This design was run with modified .lib files in place of the original ASAP7 PDK's. Gate delays, capacitances and power were changed (see the excerpt below), so these are not the results of the original ASAP7. The PDK's .lef, .gds and wire RC files are unchanged.

--- src/rtl/sram_pkg.sv ---
// Shared state type and byte-lane merge helper for the byte-enable SRAM
// with built-in zero-fill engine.
package sram_pkg;

   localparam int BYTE_W = 8;

   typedef enum logic {CLEAR, IDLE} sram_state_t;

   // One byte lane of a byte-enable write: new byte where enabled, old byte otherwise.
   function automatic logic [BYTE_W-1:0] be_merge(
      input logic [BYTE_W-1:0] old_b,
      input logic [BYTE_W-1:0] new_b,
      input logic              be
   );
      return be ? new_b : old_b;
   endfunction

endpackage

--- src/rtl/sram_init_ctrl.sv ---
// Clear-engine controller: walks every address once after reset or on
// request, flags busy while doing so and reports accesses dropped meanwhile.
module sram_init_ctrl
   import sram_pkg::*;
#(
   parameter int ADDR_W = 4
) (
   input  logic              clk,
   input  logic              rst,
   input  logic              init_req,
   input  logic              wr_en,
   input  logic              rd_en,
   output logic              busy,
   output logic              reject,
   output logic              clr_we,
   output logic [ADDR_W-1:0] clr_addr
);

   localparam int DEPTH = 2**ADDR_W;

   sram_state_t       r_state;
   sram_state_t       w_state_next;
   logic [ADDR_W-1:0] r_clr_cnt;
   logic [ADDR_W-1:0] w_clr_cnt_next;
   logic              r_reject;

   always_ff @(posedge clk or posedge rst) begin
      if (rst) begin
         r_state   <= CLEAR;
         r_clr_cnt <= '0;
         r_reject  <= 1'b0;
      end else begin
         r_state   <= w_state_next;
         r_clr_cnt <= w_clr_cnt_next;
         r_reject  <= (r_state == CLEAR) && (wr_en || rd_en);
      end
   end

   // init_req is only honoured from IDLE, so a running clear is never restarted.
   always_comb begin
      w_state_next   = r_state;
      w_clr_cnt_next = r_clr_cnt;
      case (r_state)
         CLEAR: begin
            w_clr_cnt_next = r_clr_cnt + ADDR_W'(1);
            if (r_clr_cnt == ADDR_W'(DEPTH - 1)) begin
               w_state_next = IDLE;
            end
         end
         IDLE: begin
            if (init_req) begin
               w_clr_cnt_next = '0;
               w_state_next   = CLEAR;
            end
         end
         default: w_state_next = CLEAR;
      endcase
   end

   assign busy     = (r_state == CLEAR);
   assign clr_we   = (r_state == CLEAR);
   assign clr_addr = r_clr_cnt;
   assign reject   = r_reject;

endmodule

--- src/rtl/sram_be_init.sv ---
// Simple dual-port SRAM with byte-enable writes, registered write-first read
// and a zero-fill engine that locks out user accesses while it runs.
module sram_be_init
   import sram_pkg::*;
#(
   parameter int DATA_W = 8,
   parameter int ADDR_W = 4
) (
   input  logic                     clk,
   input  logic                     rst,
   input  logic                     init_req,
   output logic                     busy,
   input  logic                     wr_en,
   input  logic [ADDR_W-1:0]        wr_addr,
   input  logic [DATA_W-1:0]        wr_data,
   input  logic [DATA_W/BYTE_W-1:0] wr_be,
   input  logic                     rd_en,
   input  logic [ADDR_W-1:0]        rd_addr,
   output logic [DATA_W-1:0]        rd_data,
   output logic                     rd_valid,
   output logic                     reject
);

   localparam int DEPTH = 2**ADDR_W;
   localparam int NB    = DATA_W / BYTE_W;

   logic [DATA_W-1:0] r_mem [DEPTH];
   logic [DATA_W-1:0] r_rd_data;
   logic              r_rd_valid;

   logic              w_busy;
   logic              w_clr_we;
   logic [ADDR_W-1:0] w_clr_addr;
   logic              w_wr_acc;
   logic              w_rd_acc;
   logic              w_we;
   logic [ADDR_W-1:0] w_waddr;
   logic [DATA_W-1:0] w_wdata;
   logic [NB-1:0]     w_wbe;
   logic              w_fwd_hit;
   logic [DATA_W-1:0] w_rd_word;

   sram_init_ctrl #(
      .ADDR_W (ADDR_W)
   ) u_ctrl (
      .clk      (clk),
      .rst      (rst),
      .init_req (init_req),
      .wr_en    (wr_en),
      .rd_en    (rd_en),
      .busy     (w_busy),
      .reject   (reject),
      .clr_we   (w_clr_we),
      .clr_addr (w_clr_addr)
   );

   assign w_wr_acc = wr_en && !w_busy;
   assign w_rd_acc = rd_en && !w_busy;

   // The clear engine owns the write port while busy: all-lanes write of zero.
   assign w_we    = w_clr_we || w_wr_acc;
   assign w_waddr = w_clr_we ? w_clr_addr : wr_addr;
   assign w_wdata = w_clr_we ? '0 : wr_data;
   assign w_wbe   = w_clr_we ? '1 : wr_be;

   always_ff @(posedge clk) begin
      for (int b = 0; b < NB; b++) begin
         if (w_we && w_wbe[b]) begin
            r_mem[w_waddr][b*BYTE_W +: BYTE_W] <= w_wdata[b*BYTE_W +: BYTE_W];
         end
      end
   end

   assign w_fwd_hit = w_wr_acc && (wr_addr == rd_addr);

   generate
      for (genvar gi = 0; gi < NB; gi++) begin : g_fwd
         assign w_rd_word[gi*BYTE_W +: BYTE_W] =
            be_merge(r_mem[rd_addr][gi*BYTE_W +: BYTE_W],
                     wr_data[gi*BYTE_W +: BYTE_W],
                     w_fwd_hit && wr_be[gi]);
      end
   endgenerate

   always_ff @(posedge clk or posedge rst) begin
      if (rst) begin
         r_rd_data  <= '0;
         r_rd_valid <= 1'b0;
      end else begin
         r_rd_valid <= w_rd_acc;
         if (w_rd_acc) begin
            r_rd_data <= w_rd_word;
         end
      end
   end

   assign busy     = w_busy;
   assign rd_data  = r_rd_data;
   assign rd_valid = r_rd_valid;

endmodule

--- config.mk ---
export PLATFORM = asap7
export DESIGN_NAME = sram_be_init
export DESIGN_NICKNAME = d
export VERILOG_FILES = /design/src/rtl/sram_pkg.sv /design/src/rtl/sram_init_ctrl.sv /design/src/rtl/sram_be_init.sv
export SDC_FILE = /design/constraint.sdc
export NUM_CORES = 1
export LEC_CHECK = 0
export ABC_AREA = 0
export BUFFER_PORTS_ARGS = -buffer_cell BUFx4_ASAP7_75t_R
export CAP_MARGIN = 40
export CORE_AREA = 1.5 1.5 16.8 17
export CORNER = TC
export CTS_CLUSTER_SIZE = 24
export DETAILED_ROUTE_END_ITERATION = 12
export DIE_AREA = 0 0 18.3 18.5
export PLACE_DENSITY = 0.74
export SLEW_MARGIN = 40
export SYNTH_ARGS = -nofsm -noshare
export SYNTH_HDL_FRONTEND = slang
export SYNTH_SLANG_ARGS = --single-unit
export TC_NLDM_LIB_FILES = /design/modified/asap7sc7p5t_AO_RVT_TT_nldm_211120.lib /design/modified/asap7sc7p5t_INVBUF_RVT_TT_nldm_220122.lib /design/modified/asap7sc7p5t_OA_RVT_TT_nldm_211120.lib /design/modified/asap7sc7p5t_SIMPLE_RVT_TT_nldm_211120.lib /design/modified/asap7sc7p5t_SEQ_RVT_TT_nldm_220123.lib
--- constraint.sdc ---
# times in ps, capacitances in fF
create_clock -name clk -period 452 [get_ports clk]
set_input_delay 22.6 -clock clk [delete_from_list [all_inputs] [get_ports clk]]
set_output_delay 22.6 -clock clk [all_outputs]
set_load 1 [all_outputs]
--- asap7_excerpts/config.mk ---
# From asap7/config.mk (excerpt)
# The design's config.mk overrides what is set with ?=.
export DONT_USE_CELLS          = *x1p*_ASAP7* *xp*_ASAP7*
export DONT_USE_CELLS          += SDF* ICG*
export MIN_ROUTING_LAYER       ?= M2
export MIN_CLK_ROUTING_LAYER   ?= M4
export MAX_ROUTING_LAYER       ?= M7
--- asap7_excerpts/tech.lef ---
# From asap7/lef/asap7_tech_1x_201209.lef (excerpt)
LAYER M1
  TYPE ROUTING ;
  DIRECTION VERTICAL ;
  PITCH 0.036 ;
  WIDTH 0.018 ;
END M1
LAYER M2
  TYPE ROUTING ;
  DIRECTION HORIZONTAL ;
  WIDTH 0.018 ;
  PITCH 0.045 0.036 ;
END M2
LAYER M3
  TYPE ROUTING ;
  DIRECTION VERTICAL ;
  PITCH 0.036 ;
  WIDTH 0.018 ;
END M3
LAYER M4
  TYPE ROUTING ;
  DIRECTION HORIZONTAL ;
  PITCH 0.048 ;
  WIDTH 0.024 ;
END M4
LAYER M5
  TYPE ROUTING ;
  DIRECTION VERTICAL ;
  PITCH 0.048 ;
  WIDTH 0.024 ;
END M5
LAYER M6
  TYPE ROUTING ;
  DIRECTION HORIZONTAL ;
  PITCH 0.064 ;
  WIDTH 0.032 ;
END M6
LAYER M7
  TYPE ROUTING ;
  DIRECTION VERTICAL ;
  PITCH 0.064 ;
  WIDTH 0.032 ;
  TYPE ROUTING ;
  DIRECTION VERTICAL ;
END M7
# From asap7/lef/asap7sc7p5t_28_R_1x_220121a.lef (excerpt)
SITE asap7sc7p5t
  CLASS CORE ;
  SIZE 0.054 BY 0.270 ;
END asap7sc7p5t
--- asap7_excerpts/setRC.tcl ---
# From asap7/setRC.tcl (excerpt)
# Resistance in kohm and capacitance in fF, per um of wire. Final timing uses extracted values instead.
set_layer_rc -layer M2 -resistance 4.62311E-02 -capacitance 1.84542E-01
set_layer_rc -layer M3 -resistance 3.63251E-02 -capacitance 1.53955E-01
set_layer_rc -layer M4 -resistance 2.03083E-02 -capacitance 1.89434E-01
set_layer_rc -layer M5 -resistance 1.93005E-02 -capacitance 1.71593E-01
set_layer_rc -layer M6 -resistance 1.18619E-02 -capacitance 1.76146E-01
set_layer_rc -layer M7 -resistance 1.25311E-02 -capacitance 1.47030E-01
set_wire_rc -signal -resistance 3.23151E-02 -capacitance 1.73323E-01
set_wire_rc -clock -resistance 5.13971E-02 -capacitance 1.44549E-01
--- asap7_excerpts/modified/cells.lib ---
/* Modified .lib (not the original ASAP7 values) */
/* An excerpt, not the whole library; the values are the modified ones that the flow read. It holds,
   for a selection of cell families, the type with the most instances after synthesis (run 1). Some
   cells of the worst setup path after layout (run 1) are included. Some of that path's arcs have
   their delay table, with only the index points near the path's slews and loads. Where several
   tables fit an arc's edges, the slowest sets its delay; tables that set no delay on this path are
   left out. Further tables are examples, with their first few index points only. Units and nominal
   conditions, the same in each file, are given once. Other cells, attributes and tables are
   omitted. */
/* /design/modified/asap7sc7p5t_AO_RVT_TT_nldm_211120.lib (modified) */
library (asap7sc7p5t_AO_RVT_TT_nldm_211120) {
  delay_model : table_lookup;
  capacitive_load_unit (1,ff);
  leakage_power_unit : "1pW";
  time_unit : "1ps";
  voltage_unit : "1V";
  nom_voltage : 0.7;
  lu_table_template (delay_template_7x7_x1) {
    variable_1 : input_net_transition;
    variable_2 : total_output_net_capacitance;
  }
  power_lut_template (power_template_7x7_x1) {
    variable_1 : input_transition_time;
    variable_2 : total_output_net_capacitance;
  }
  cell (AO21x1_ASAP7_75t_R) {
    area : 0.08748;
    leakage_power () {
      value : 168.653;
    }
    pin (Y) {
      direction : output;
      function : "(A1 * A2) + (B)";
      timing () {
        related_pin : "A1";
        timing_sense : positive_unate;
        timing_type : combinational;
        cell_rise (delay_template_7x7_x1) {
          index_1 ("5, 10, 20");
          index_2 ("0.72, 1.44, 2.88");
          values ( \
            "21.2039, 25.3657, 32.9281", \
            "22.6128, 26.7726, 34.3281", \
            "25.2009, 29.3651, 36.9359" \
          );
        }
      }
      internal_power () {
        related_pin : "B";
        when : "(!A1 * !A2)";
        rise_power (power_template_7x7_x1) {
          index_1 ("5, 10, 20");
          index_2 ("0.72, 1.44");
          values ( \
            "0.129372, 0.134561", \
            "0.124047, 0.128943", \
            "0.11883, 0.122956" \
          );
        }
      }
    }
    pin (A1) {
      direction : input;
      capacitance : 0.494862;
      rise_capacitance : 0.494862;
      fall_capacitance : 0.487256;
    }
    pin (A2) {
      direction : input;
      capacitance : 0.507318;
      rise_capacitance : 0.507318;
      fall_capacitance : 0.506953;
    }
    pin (B) {
      direction : input;
      capacitance : 0.507956;
      rise_capacitance : 0.502414;
      fall_capacitance : 0.507956;
    }
  }
}
/* /design/modified/asap7sc7p5t_INVBUF_RVT_TT_nldm_220122.lib (modified) */
library (asap7sc7p5t_INVBUF_RVT_TT_nldm_211120) {
  lu_table_template (delay_template_7x7_x1) {
    variable_1 : input_net_transition;
    variable_2 : total_output_net_capacitance;
  }
  cell (BUFx2_ASAP7_75t_R) {
    area : 0.0729;
    leakage_power () {
      value : 354.708;
    }
    pin (Y) {
      direction : output;
      function : "A";
    }
    pin (A) {
      direction : input;
      capacitance : 0.635792;
      rise_capacitance : 0.635792;
      fall_capacitance : 0.635734;
    }
  }
  cell (BUFx3_ASAP7_75t_R) {
    area : 0.08748;
    pin (Y) {
      direction : output;
      function : "A";
      timing () {
        related_pin : "A";
        timing_sense : positive_unate;
        timing_type : combinational;
        cell_rise (delay_template_7x7_x1) {
          index_1 ("10, 20");
          index_2 ("11.52, 23.04, 46.08");
          values ( \
            "47.4099, 70.4522, 116.261", \
            "52.1418, 75.1925, 121.006" \
          );
        }
      }
    }
    pin (A) {
      direction : input;
      capacitance : 0.749212;
      rise_capacitance : 0.749212;
      fall_capacitance : 0.749184;
    }
  }
  cell (INVx1_ASAP7_75t_R) {
    area : 0.04374;
    leakage_power () {
      value : 109.991;
    }
    pin (Y) {
      direction : output;
      function : "!A";
    }
    pin (A) {
      direction : input;
      capacitance : 0.526939;
      rise_capacitance : 0.526939;
      fall_capacitance : 0.5267;
    }
  }
  cell (INVx2_ASAP7_75t_R) {
    area : 0.05832;
    pin (Y) {
      direction : output;
      function : "!A";
      timing () {
        related_pin : "A";
        timing_sense : negative_unate;
        timing_type : combinational;
        cell_rise (delay_template_7x7_x1) {
          index_1 ("20, 40, 80");
          index_2 ("1.44, 2.88");
          values ( \
            "10.2958, 13.7819", \
            "13.8281, 18.6777", \
            "18.6232, 25.3356" \
          );
        }
      }
    }
    pin (A) {
      direction : input;
      capacitance : 1.01389;
      rise_capacitance : 1.01389;
      fall_capacitance : 1.01287;
    }
  }
}
/* /design/modified/asap7sc7p5t_OA_RVT_TT_nldm_211120.lib (modified) */
library (asap7sc7p5t_OA_RVT_TT_nldm_211120) {
  lu_table_template (delay_template_7x7_x1) {
    variable_1 : input_net_transition;
    variable_2 : total_output_net_capacitance;
  }
  cell (OA211x2_ASAP7_75t_R) {
    area : 0.11664;
    leakage_power () {
      value : 251.929;
    }
    pin (Y) {
      direction : output;
      function : "(A1 * B * C) + (A2 * B * C)";
    }
    pin (A1) {
      direction : input;
      capacitance : 0.385593;
      rise_capacitance : 0.381667;
      fall_capacitance : 0.385593;
    }
    pin (A2) {
      direction : input;
      capacitance : 0.408357;
      rise_capacitance : 0.408154;
      fall_capacitance : 0.408357;
    }
    pin (B) {
      direction : input;
      capacitance : 0.311111;
      rise_capacitance : 0.311111;
      fall_capacitance : 0.306164;
    }
    pin (C) {
      direction : input;
      capacitance : 0.319519;
      rise_capacitance : 0.319519;
      fall_capacitance : 0.312726;
    }
  }
  cell (OA21x2_ASAP7_75t_R) {
    area : 0.10206;
    pin (Y) {
      direction : output;
      function : "(A1 * B) + (A2 * B)";
      timing () {
        related_pin : "B";
        timing_sense : positive_unate;
        timing_type : combinational;
        when : "(A1 * !A2)";
        cell_rise (delay_template_7x7_x1) {
          index_1 ("20, 40");
          index_2 ("1.44, 2.88");
          values ( \
            "23.9708, 27.4574", \
            "27.8304, 31.3594" \
          );
        }
      }
    }
    pin (A1) {
      direction : input;
      capacitance : 0.4382;
      rise_capacitance : 0.432245;
      fall_capacitance : 0.4382;
    }
    pin (A2) {
      direction : input;
      capacitance : 0.462064;
      rise_capacitance : 0.4613;
      fall_capacitance : 0.462064;
    }
    pin (B) {
      direction : input;
      capacitance : 0.452397;
      rise_capacitance : 0.452397;
      fall_capacitance : 0.446438;
    }
  }
}
/* /design/modified/asap7sc7p5t_SIMPLE_RVT_TT_nldm_211120.lib (modified) */
library (asap7sc7p5t_SIMPLE_RVT_TT_nldm_211120) {
  lu_table_template (delay_template_7x7_x1) {
    variable_1 : input_net_transition;
    variable_2 : total_output_net_capacitance;
  }
  power_lut_template (power_template_7x7_x1) {
    variable_1 : input_transition_time;
    variable_2 : total_output_net_capacitance;
  }
  cell (AND3x1_ASAP7_75t_R) {
    area : 0.08748;
    leakage_power () {
      value : 212.604;
    }
    pin (Y) {
      direction : output;
      function : "(A * B * C)";
    }
    pin (A) {
      direction : input;
      capacitance : 0.477702;
      rise_capacitance : 0.477173;
      fall_capacitance : 0.477702;
    }
    pin (B) {
      direction : input;
      capacitance : 0.447942;
      rise_capacitance : 0.447942;
      fall_capacitance : 0.438292;
    }
    pin (C) {
      direction : input;
      capacitance : 0.447355;
      rise_capacitance : 0.447355;
      fall_capacitance : 0.436814;
    }
  }
  cell (AND4x1_ASAP7_75t_R) {
    area : 0.10206;
    pin (Y) {
      direction : output;
      function : "(A * B * C * D)";
      timing () {
        related_pin : "A";
        timing_sense : positive_unate;
        timing_type : combinational;
        cell_rise (delay_template_7x7_x1) {
          index_1 ("40, 80");
          index_2 ("0.72, 1.44, 2.88");
          values ( \
            "31.811, 35.5874, 41.8722", \
            "38.2859, 42.0818, 48.5079" \
          );
        }
      }
    }
    pin (A) {
      direction : input;
      capacitance : 0.481642;
      rise_capacitance : 0.480705;
      fall_capacitance : 0.481642;
    }
    pin (B) {
      direction : input;
      capacitance : 0.447542;
      rise_capacitance : 0.447542;
      fall_capacitance : 0.438347;
    }
    pin (C) {
      direction : input;
      capacitance : 0.444936;
      rise_capacitance : 0.444936;
      fall_capacitance : 0.434233;
    }
    pin (D) {
      direction : input;
      capacitance : 0.459901;
      rise_capacitance : 0.459901;
      fall_capacitance : 0.44939;
    }
  }
  cell (NAND2x1_ASAP7_75t_R) {
    area : 0.08748;
    leakage_power () {
      value : 167.873;
    }
    pin (Y) {
      direction : output;
      function : "(!A) + (!B)";
      internal_power () {
        related_pin : "B";
        rise_power (power_template_7x7_x1) {
          index_1 ("5, 10, 20");
          index_2 ("0.72, 1.44, 2.88");
          values ( \
            "0.153177, 0.15927, 0.164205", \
            "0.147151, 0.151925, 0.157447", \
            "0.14119, 0.144822, 0.150324" \
          );
        }
      }
    }
    pin (A) {
      direction : input;
      capacitance : 0.762441;
      rise_capacitance : 0.762441;
      fall_capacitance : 0.734558;
    }
    pin (B) {
      direction : input;
      capacitance : 0.762555;
      rise_capacitance : 0.761409;
      fall_capacitance : 0.762555;
    }
  }
  cell (NAND2x2_ASAP7_75t_R) {
    area : 0.1458;
    pin (Y) {
      direction : output;
      function : "(!A) + (!B)";
      timing () {
        related_pin : "A";
        timing_sense : negative_unate;
        timing_type : combinational;
        cell_fall (delay_template_7x7_x1) {
          index_1 ("20, 40");
          index_2 ("11.52, 23.04, 46.08");
          values ( \
            "28.9371, 47.4648, 84.5271", \
            "34.2925, 52.9647, 90.0526" \
          );
        }
      }
    }
    pin (A) {
      direction : input;
      capacitance : 1.47998;
      rise_capacitance : 1.47998;
      fall_capacitance : 1.42261;
    }
    pin (B) {
      direction : input;
      capacitance : 1.57043;
      rise_capacitance : 1.56937;
      fall_capacitance : 1.57043;
    }
  }
  cell (NOR2x1_ASAP7_75t_R) {
    area : 0.08748;
    leakage_power () {
      value : 168.229;
    }
    pin (Y) {
      direction : output;
      function : "(!A * !B)";
      timing () {
        related_pin : "A";
        timing_sense : negative_unate;
        timing_type : combinational;
        cell_rise (delay_template_7x7_x1) {
          index_1 ("5, 10");
          index_2 ("0.72, 1.44, 2.88");
          values ( \
            "8.73638, 11.3774, 16.5801", \
            "10.1517, 12.8136, 18.0434" \
          );
        }
      }
    }
    pin (A) {
      direction : input;
      capacitance : 1.04141;
      rise_capacitance : 1.00229;
      fall_capacitance : 1.04141;
    }
    pin (B) {
      direction : input;
      capacitance : 1.05787;
      rise_capacitance : 1.05787;
      fall_capacitance : 1.0553;
    }
  }
  cell (OR4x1_ASAP7_75t_R) {
    area : 0.10206;
    leakage_power () {
      value : 174.989;
    }
    pin (Y) {
      direction : output;
      function : "(A) + (B) + (C) + (D)";
      timing () {
        related_pin : "A";
        timing_sense : positive_unate;
        timing_type : combinational;
        cell_rise (delay_template_7x7_x1) {
          index_1 ("5, 10");
          index_2 ("0.72, 1.44, 2.88");
          values ( \
            "21.7294, 26.6651, 36.0402", \
            "24.4582, 29.3706, 38.7543" \
          );
        }
      }
    }
    pin (A) {
      direction : input;
      capacitance : 0.530596;
      rise_capacitance : 0.530596;
      fall_capacitance : 0.527323;
    }
    pin (B) {
      direction : input;
      capacitance : 0.491151;
      rise_capacitance : 0.481556;
      fall_capacitance : 0.491151;
    }
    pin (C) {
      direction : input;
      capacitance : 0.487522;
      rise_capacitance : 0.477956;
      fall_capacitance : 0.487522;
    }
    pin (D) {
      direction : input;
      capacitance : 0.504836;
      rise_capacitance : 0.493765;
      fall_capacitance : 0.504836;
    }
  }
  cell (TIEHIx1_ASAP7_75t_R) {
    area : 0.04374;
    leakage_power () {
      value : 1.35032;
    }
    pin (H) {
      direction : output;
      function : "1";
    }
  }
  cell (XNOR2x2_ASAP7_75t_R) {
    area : 0.16038;
    leakage_power () {
      value : 286.21;
    }
    pin (Y) {
      direction : output;
      function : "(A * B) + (!A * !B)";
      timing () {
        related_pin : "A";
        timing_sense : positive_unate;
        timing_type : combinational;
        when : "B";
        cell_rise (delay_template_7x7_x1) {
          index_1 ("5, 10");
          index_2 ("1.44, 2.88, 5.76");
          values ( \
            "26.1426, 30.5545, 38.1312", \
            "27.521, 31.9323, 39.5105" \
          );
        }
      }
    }
    pin (A) {
      direction : input;
      capacitance : 1.13801;
      rise_capacitance : 1.13302;
      fall_capacitance : 1.13801;
    }
    pin (B) {
      direction : input;
      capacitance : 1.10021;
      rise_capacitance : 1.10021;
      fall_capacitance : 0.977851;
    }
  }
}
/* /design/modified/asap7sc7p5t_SEQ_RVT_TT_nldm_220123.lib (modified) */
library (asap7sc7p5t_SEQ_RVT_TT_nldm_220123) {
  lu_table_template (delay_template_7x7) {
    variable_1 : input_net_transition;
    variable_2 : total_output_net_capacitance;
  }
  power_lut_template (passive_power_template_7x1) {
    variable_1 : input_transition_time;
  }
  cell (DFFASRHQNx1_ASAP7_75t_R) {
    area : 0.37908;
    pin (QN) {
      direction : output;
      function : "IQN";
      timing () {
        related_pin : "CLK";
        timing_sense : non_unate;
        timing_type : rising_edge;
        cell_fall (delay_template_7x7) {
          index_1 ("10, 20, 40");
          index_2 ("1.44, 2.88, 5.76, 11.52");
          values ( \
            "89.1883, 102.729, 122.738, 154.951", \
            "94.1932, 107.736, 127.749, 159.965", \
            "102.634, 116.181, 136.2, 168.439" \
          );
        }
      }
    }
    pin (CLK) {
      direction : input;
      capacitance : 0.472157;
      rise_capacitance : 0.472157;
      fall_capacitance : 0.470318;
    }
    pin (D) {
      direction : input;
      capacitance : 0.572913;
      rise_capacitance : 0.572913;
      fall_capacitance : 0.56993;
    }
    pin (RESETN) {
      direction : input;
      capacitance : 0.754586;
      rise_capacitance : 0.754586;
      fall_capacitance : 0.75207;
    }
    pin (SETN) {
      direction : input;
      capacitance : 1.10104;
      rise_capacitance : 1.09878;
      fall_capacitance : 1.10104;
    }
    ff (IQN,IQNN) {
      clear : "!SETN";
      clocked_on : "CLK";
      next_state : "!D";
      preset : "!RESETN";
    }
  }
  cell (DFFHQNx1_ASAP7_75t_R) {
    area : 0.2916;
    leakage_power () {
      value : 480.15;
    }
    pin (QN) {
      direction : output;
      function : "IQN";
    }
    pin (CLK) {
      direction : input;
      capacitance : 0.484231;
      rise_capacitance : 0.483956;
      fall_capacitance : 0.484231;
      internal_power () {
        when : "(!D * !QN)";
        fall_power (passive_power_template_7x1) {
          index_1 ("5, 10, 20");
          values ( \
            "0.550884, 0.547589, 0.541926" \
          );
        }
      }
    }
    pin (D) {
      direction : input;
      capacitance : 0.569998;
      rise_capacitance : 0.569998;
      fall_capacitance : 0.56682;
    }
    ff (IQN,IQNN) {
      clocked_on : "CLK";
      next_state : "!D";
    }
  }
}
(results with the modified .lib)
### Use of the excerpt's cells after synthesis (run 1)

Cells by type:

| cell | count | total area (µm²) |
|---|---|---|
| DFFHQNx1 | 128 | 37.325 |
| AO21x1 | 109 | 9.535 |
| NAND2x1 | 109 | 9.535 |
| INVx1 | 85 | 3.718 |
| NOR2x1 | 68 | 5.949 |
| OA211x2 | 65 | 7.582 |
| OA21x2 | 59 | 6.022 |
| BUFx2 | 26 | 1.895 |
| AND3x1 | 19 | 1.662 |
| BUFx3 | 19 | 1.662 |
| DFFASRHQNx1 | 15 | 5.686 |
| OR4x1 | 8 | 0.816 |
| XNOR2x2 | 4 | 0.642 |
| NAND2x2 | 3 | 0.437 |
| AND4x1 | 3 | 0.306 |
| INVx2 | 1 | 0.058 |
| TIEHIx1 | 1 | 0.044 |
| other types (17) | 72 | 10.016 |
| all cells | 794 | 102.891 |

### Slew, load and delay along the final worst setup path (run 1)

With extracted wires. A load is pins plus wire; the timer also models wire resistance, so a delay can differ from the table's value at that load.

| launch | value |
|---|---|
| kind | register -> register |
| clock arrival at the launching flip-flop | 142.4 ps |

Arcs:

| cell | pins | edges | wire delay to the input (ps) | input slew (ps) | load (fF) | cell delay (ps) |
|---|---|---|---|---|---|---|
| DFFASRHQNx1 | CLK -> QN | rise -> fall | 0.0 | 25.0 | 4.65 | 122.0 |
| INVx2 | A -> Y | fall -> rise | 0.3 | 77.6 | 1.20 | 17.2 |
| BUFx3 | A -> Y | rise -> rise | 0.0 | 19.8 | 13.19 | 54.7 |
| AND4x1 | A -> Y | rise -> rise | 0.7 | 66.4 | 0.80 | 36.5 |
| BUFx2 | A -> Y | rise -> rise | 0.1 | 14.5 | 1.04 | 29.2 |
| OA211x2 | A2 -> Y | rise -> rise | 0.1 | 13.4 | 3.61 | 31.9 |
| BUFx2 | A -> Y | rise -> rise | 0.6 | 23.4 | 3.64 | 41.9 |
| NAND2x2 | A -> Y | rise -> fall | 0.4 | 30.8 | 12.61 | 33.0 |
| NAND2x1 | B -> Y | fall -> rise | 1.5 | 76.1 | 0.58 | 25.0 |
| OA21x2 | B -> Y | rise -> rise | 0.0 | 26.4 | 0.64 | 23.2 |

| end of the path | value |
|---|---|
| data arrival time | 560.9 ps |
| data required time | 575.7 ps |
| path slack | 14.8 ps |

(results with the modified .lib)
==> results of run 1 <==
stage by stage:
step | utilization, % | worst slack [ps]
2_1_floorplan | - | 53.8
3_3_place_gp | 45.5 | 33.3
3_5_place_dp | 45.5 | 25.6
4_1_cts | 49.4 | 13.8
5_1_grt | 49.5 | 0.816
6_report | 49.5 | 14.8
cell families after synthesis:
| group | Yosys count | synth area share, % |
|---|---|---|
| DFF | 143 | 41.8 |
| xor gates and xnor gates | 6 | 0.949 |
| and+or+nand+nor | 236 | 20.7 |
| buffers and inverters | 147 | 9.79 |
| AOI/OAI and AO/OA | 261 | 26.7 |
| other | 1 | 0.0425 |
power by group through the flow:
stage	registers [W]	logic, W	clock network (W)
after floorplan	0.000824	0.000745	0
after global placement	0.000836	0.000767	0
after detailed placement	0.000835	0.000778	0
after CTS	0.000818	0.000820	0.000427
after global routing	0.000830	0.000865	0.000440
final	0.000818	0.000824	0.000425
layout make-up:
| cell class | instances | area [um^2] | area share [%] |
|---|---|---|---|
| repair buffers | 98 | 8.65 | 7.57 |
| clock buffers | 22 | 4.36 | 3.81 |
| tie cells | 15 | 0.656 | 0.574 |
| flip-flops and latches | 143 | 43.0 | 37.6 |
| well taps | 112 | 3.27 | 2.86 |
| multi-input cells | 503 | 49.8 | 43.5 |
| clock inverters | 10 | 0.802 | 0.702 |
| inverters | 86 | 3.78 | 3.30 |
worst paths after layout:
path / startpoint / end / slack (ps) / depth (start not counted)
max: u_ctrl.r_state / r_mem[1][7] / 15 / 9
min: wr_data[1] / rd_data[1] / 6 / 5
max reg2reg: u_ctrl.r_state / r_mem[1][7] / 15 / 9
min reg2reg: r_mem[3][2] / r_mem[3][2] / 86 / 2
max in group asynchronous: rst / rd_data[7] / 399 / 6
min in group asynchronous: rst / u_ctrl.clr_addr[2] / 6 / 6
cell usage in the layout, fill, tap and decap left out, drive strengths merged:
cell       count
AND2          18
AND3          19
AND4           3
AO21         109
AO31           1
AO32           6
BUF          120
DFFASRHQN     15
DFFHQN       128
INV           96
NAND2        112
NAND3          1
NOR2          68
OA21          59
OA211         65
OA22           1
OA221          3
OA222          5
OA33           8
OAI21          4
OR3            7
OR4            8
TIEHI         15
XNOR2          5
XOR2           1
timing repair:
action,4_1_cts,5_1_grt
setup endpoints to repair,0,6
setup buffers,0,1
hold buffers,55,0
hold endpoints to repair,158,0
tightest hold or removal path: stages:
cell	delay, ps
BUFx2	23
BUFx4	38
BUFx2	32
OA221x2	32
BUFx2	26
metal layers:
| metal | part of all wire, % | global-route usage [%] | up-vias | wire [um] |
|---|---|---|---|---|
| M7 | 0 | 0 | - | 0 |
| M3 | 48 | 14.2 | 397 | 986 |
| M1 | - | - | 2802 | - |
| M5 | 1.4 | 1.66 | 0 | 29 |
| M4 | 10 | 2.08 | 27 | 214 |
| M6 | 0 | 0 | 0 | 0 |
| M2 | 40 | 18.4 | 3943 | 837 |
flip-flops by register name, indices dropped and copies added (netlist names):
register and count:
u_ctrl.r_state 1, u_ctrl.clr_addr 4, rd_valid 1, u_ctrl.reject 1, r_mem 128, rd_data 8
==> results.toml, run 1 <==
[status]
outcome = "complete, no violations"

[synth]
yosys.cell_count.top_type = "DFFHQNx1"
synth_area_per_cell_um2 = 0.130
async_reset_ff_share_pct = 10.5
syn_area_um2 = 103
yosys_warnings = 1
ys.flop_type = "DFFHQNx1"
synth_cell_types = 34
yosysTopAreaCellShare_pct = 36.3
syn_inst = 794
ys_top_cells_by_area = "DFFHQNx1, AO21x1, NAND2x1"
synth_top_cell_by_area = "DFFHQNx1"
yosysSeqAreaShare_pct = 41.8
ys_ff_latch = 143
ys_top_cells_by_count = "DFFHQNx1, AO21x1, NAND2x1, INVx1, NOR2x1"

[timing]
fin_skew_ps = 7.75
fin_tns_setup_ps = 0
slew_headroom_pct = 48.2
hold_viol = 0
drv_slew = 0
max_slew.worst_pin.slew_ps = 166
finalCriticalPeriod_ps = 437
rsz0062_at_grt = "false"
fmax_mhz = 2290
hold_slack_ps = 5.60
setup_viol = 0
fin_crit_sh_pct = 96.7

[setup_path]
path_buf_inv = 4
cp_max_fo = 20
crit_required_ps = 576
cp_data_arrival_time_ps = 561
cp_slowest_cell = "DFFASRHQNx1"
cpPeakStageDelay_ps = 122
crit_family = "buffers and inverters"
crit_chain = "INVx2 -> BUFx3 -> AND4x1 -> BUFx2 -> OA211x2 -> BUFx2 -> NAND2x2 -> NAND2x1 -> OA21x2"
crit_type = "flip-flop to flip-flop"
end_kind = "flip-flop"
start_kind = "flip-flop"
cpMostUsedCell = "BUFx2"

[place]
dp_hpwl_um = 1320
dpl_cell_area_um2 = 105
gp_congestion = 0.558
port_buffers = 32
placed_cells = 901

[floorplan]
die_area_um2 = 339
ios = 33
fp-row-count = 56
core_um2 = 231
initial_utilization_pct = 44.5
die_x_um = 18.3
die_height_um = 18.5

[pwr]
seq_power_share_pct = 39.6
p_comb_share_pct = 39.9
intPower_w = 0.00143
p_leak_nw = 192
p_switching_w = 0.000638
peakVddDrop_mv = 5.90
totalPowerFinal_w = 0.00207
clock_power_share_pct = 20.6
power_density_nw_per_um2 = 18100
p_sw_share_pct = 30.9

[hold_path]
hold_class = "input port to flip-flop"

[clock_tree]
cts.sinks = 143
cts_root_buffer = "BUFx4"
clock_path_buffers = 2
path_clk_slew_ps = 25
cts-buffers-inserted = 17
htreeDepth = 4
clkLatencyLatePin_ps = 143
cts-resized-gates = 0
cts_tree = "built"

[cells_and_area]
nFillCells = 1111
area_delta_synth_final_pct = 11.1
finalNetCount = 886
fin_area_um2 = 114
drive_above_1_share_pct = 34.0
fin_cells = 989
n_antenna_cell = 0

[grt]
grt_pass1_vias = 6313
grt_pass1_wl_um = 3270
grt_use_total_pct = 7.46
overflow = 0
grt_max_degree = 53

[routing]
postRouteAntennaNets = 0
drtPass1Iterations = 4
vias = 7169
via_per_inst = 7.25
wirelength_um = 2070
drc_errors = 0
dr.first_iter.drc_count = 225
wl_per_cell_um = 2.09

[job]
drv_cap = 0
(Power assumes the default switching activity.)
==> run 2, diff against run 1 <==
Settings changed: CORE_AREA 1.5 1.5 16.8 17 to 1.5 1.5 21.9 22.1, DIE_AREA 0 0 18.3 18.5 to 0 0 23.4 23.6, PLACE_DENSITY 0.74 to 0.52.
(results with the modified .lib)
==> run 2 against run 1 <==
  * Clock power fell by 6.4%
  * Critical path depth is 3 lower
  * Critical path type unchanged
  * Via count shrank 2.6%
  * Highest routed layer unchanged
==> results.toml, run 2 (synthesized netlist as in run 1, its figures left out) <==
[timing]
fin_crit_sh_pct = 96.9
fin_tns_setup_ps = 0
hold_viol = 0
slew_headroom_pct = 49.7
fmax_mhz = 2280
rsz0062_at_grt = "false"
setup_viol = 0
drv_slew = 0
fin_skew_ps = 10.4
finalCriticalPeriod_ps = 438
max_slew.worst_pin.slew_ps = 161
hold_slack_ps = 6.60

[clock_tree]
clock_path_buffers = 2
cts-buffers-inserted = 17
cts_root_buffer = "BUFx4"
path_clk_slew_ps = 28
clkLatencyLatePin_ps = 146
cts.sinks = 143
htreeDepth = 4
cts_tree = "built"

[pwr]
peakVddDrop_mv = 4.06
power_density_nw_per_um2 = 17700
p_leak_nw = 191

[setup_path]
start_kind = "flip-flop"
cp_data_arrival_time_ps = 562
crit_type = "flip-flop to flip-flop"
crit_chain = "BUFx3 -> NOR2x1 -> AO32x1 -> BUFx3 -> NAND2x1 -> OA21x2"
cp_slowest_cell = "DFFASRHQNx1"
end_kind = "flip-flop"
cpMostUsedCell = "BUFx3"
cpPeakStageDelay_ps = 122
crit_required_ps = 576
cp_max_fo = 11

[job]
drv_cap = 0

[routing]
dr.first_iter.drc_count = 147
postRouteAntennaNets = 0
m2Wirelength_um = 1070
drc_errors = 0
wirelength_um = 2240
wl_m3_um = 1020
m4_length_um = 117
via_per_inst = 6.77
top_layer = "M5"
wl_per_cell_um = 2.17
drtPass1Iterations = 4
vias = 6986

[cells_and_area]
area_delta_synth_final_pct = 12.2
finalNetCount = 891
drive_above_1_share_pct = 34.2
regMostFlops = "r_mem"
n_antenna_cell = 0
final_common_cell = "DFFHQNx1"
mostFrequentLayoutCells = "DFFHQNx1, NAND2x1, AO21x1, INVx1, NOR2x1"
largest_reg_flops = 128

[place]
dp_hpwl_um = 1430
port_buffers = 32
gp_congestion = 0.542

[floorplan]
ios = 33
core_um2 = 412
die_x_um = 23.4
die_area_um2 = 552
initial_utilization_pct = 25.0
fp-row-count = 75
die_height_um = 23.6

[grt]
grt_pass1_vias = 6107
grt_pass1_wl_um = 3390
grt_use_total_pct = 4.83
overflow = 0
grt_max_degree = 53

[status]
outcome = "complete, no violations"

[hold_path]
hold_class = "input port to flip-flop"
-- run 2: changes by cell type in the layout (fill, tap and decap cells not counted) --
cell    before  now
BUFx10      20   18
BUFx2       55   59
BUFx3        9   10
BUFx8        1    0
INVx1       87   88
INVx2        2    3
INVx4        3    2
INVx5        2    4
-- run 2: final cells by class --
class,instances,area (um^2)
Multi-Input combinational cell,503,49.8
Fill cell,1820,297
Sequential cell,143,43.0
Tie cell,15,0.656
Timing Repair Buffer,103,9.03
Inverter,86,3.78
Tap cell,150,4.37
Clock buffer,19,3.78
Clock inverter,13,1.02
-- run 2: worst paths after layout --
path                                 from            endpoint  slack, ps  depth (start not counted)
max reg2reg                u_ctrl.r_state         r_mem[2][7]         14                          6
min reg2reg                   r_mem[1][3]         r_mem[1][3]         85                          2
max                        u_ctrl.r_state         r_mem[2][7]         14                          6
max in group asynchronous             rst          rd_data[3]        371                          7
min                            wr_data[3]          rd_data[3]          7                          5
min in group asynchronous             rst  u_ctrl.clr_addr[2]         29                          7
-- run 2: repair_timing --
action / CTS / global route
hold endpoints to repair: 158 / 0
setup endpoints to repair: 0 / 36
gates resized for setup: 0 / 0
setup buffers: 0 / 1
hold buffers: 59 / 0
-- run 2: power by group --
part           switching (W)  internal, W  leakage, nW
Sequential          0.000110     0.000705         66.0
Combinational       0.000371     0.000453          108
Clock               0.000159     0.000239         17.1
-- run 2: layer usage --
layer,up-vias,global-route usage (%)
M7,-,0
M6,0,0
M5,0,1.00
M4,23,1.39
M3,265,8.84
M2,3886,12.4
M1,2812,-
-- run 2: critical path, delay by kind of cell (launching register included) --
family,cells,cell delay [ps]
compound gates,2,110
simple gates,2,57
flops,1,122
buf+inv,2,124
-- run 2: metrics by stage --
stage | total power (W) | cell area (um^2) | instances | util [%] | worst slack (ps)
final | 0.00204 | 115 | 1032 | 28.0 | 14.0
after detailed placement | 0.00162 | 106 | 940 | 25.8 | 20.7
after floorplan | 0.00157 | 104 | 808 | - | 53.8
after global routing | 0.00211 | 115 | 1032 | 28.0 | 2.35
after global placement | 0.00162 | 106 | 940 | 25.8 | 27.0
after CTS | 0.00204 | 115 | 1031 | 28.0 | 11.7
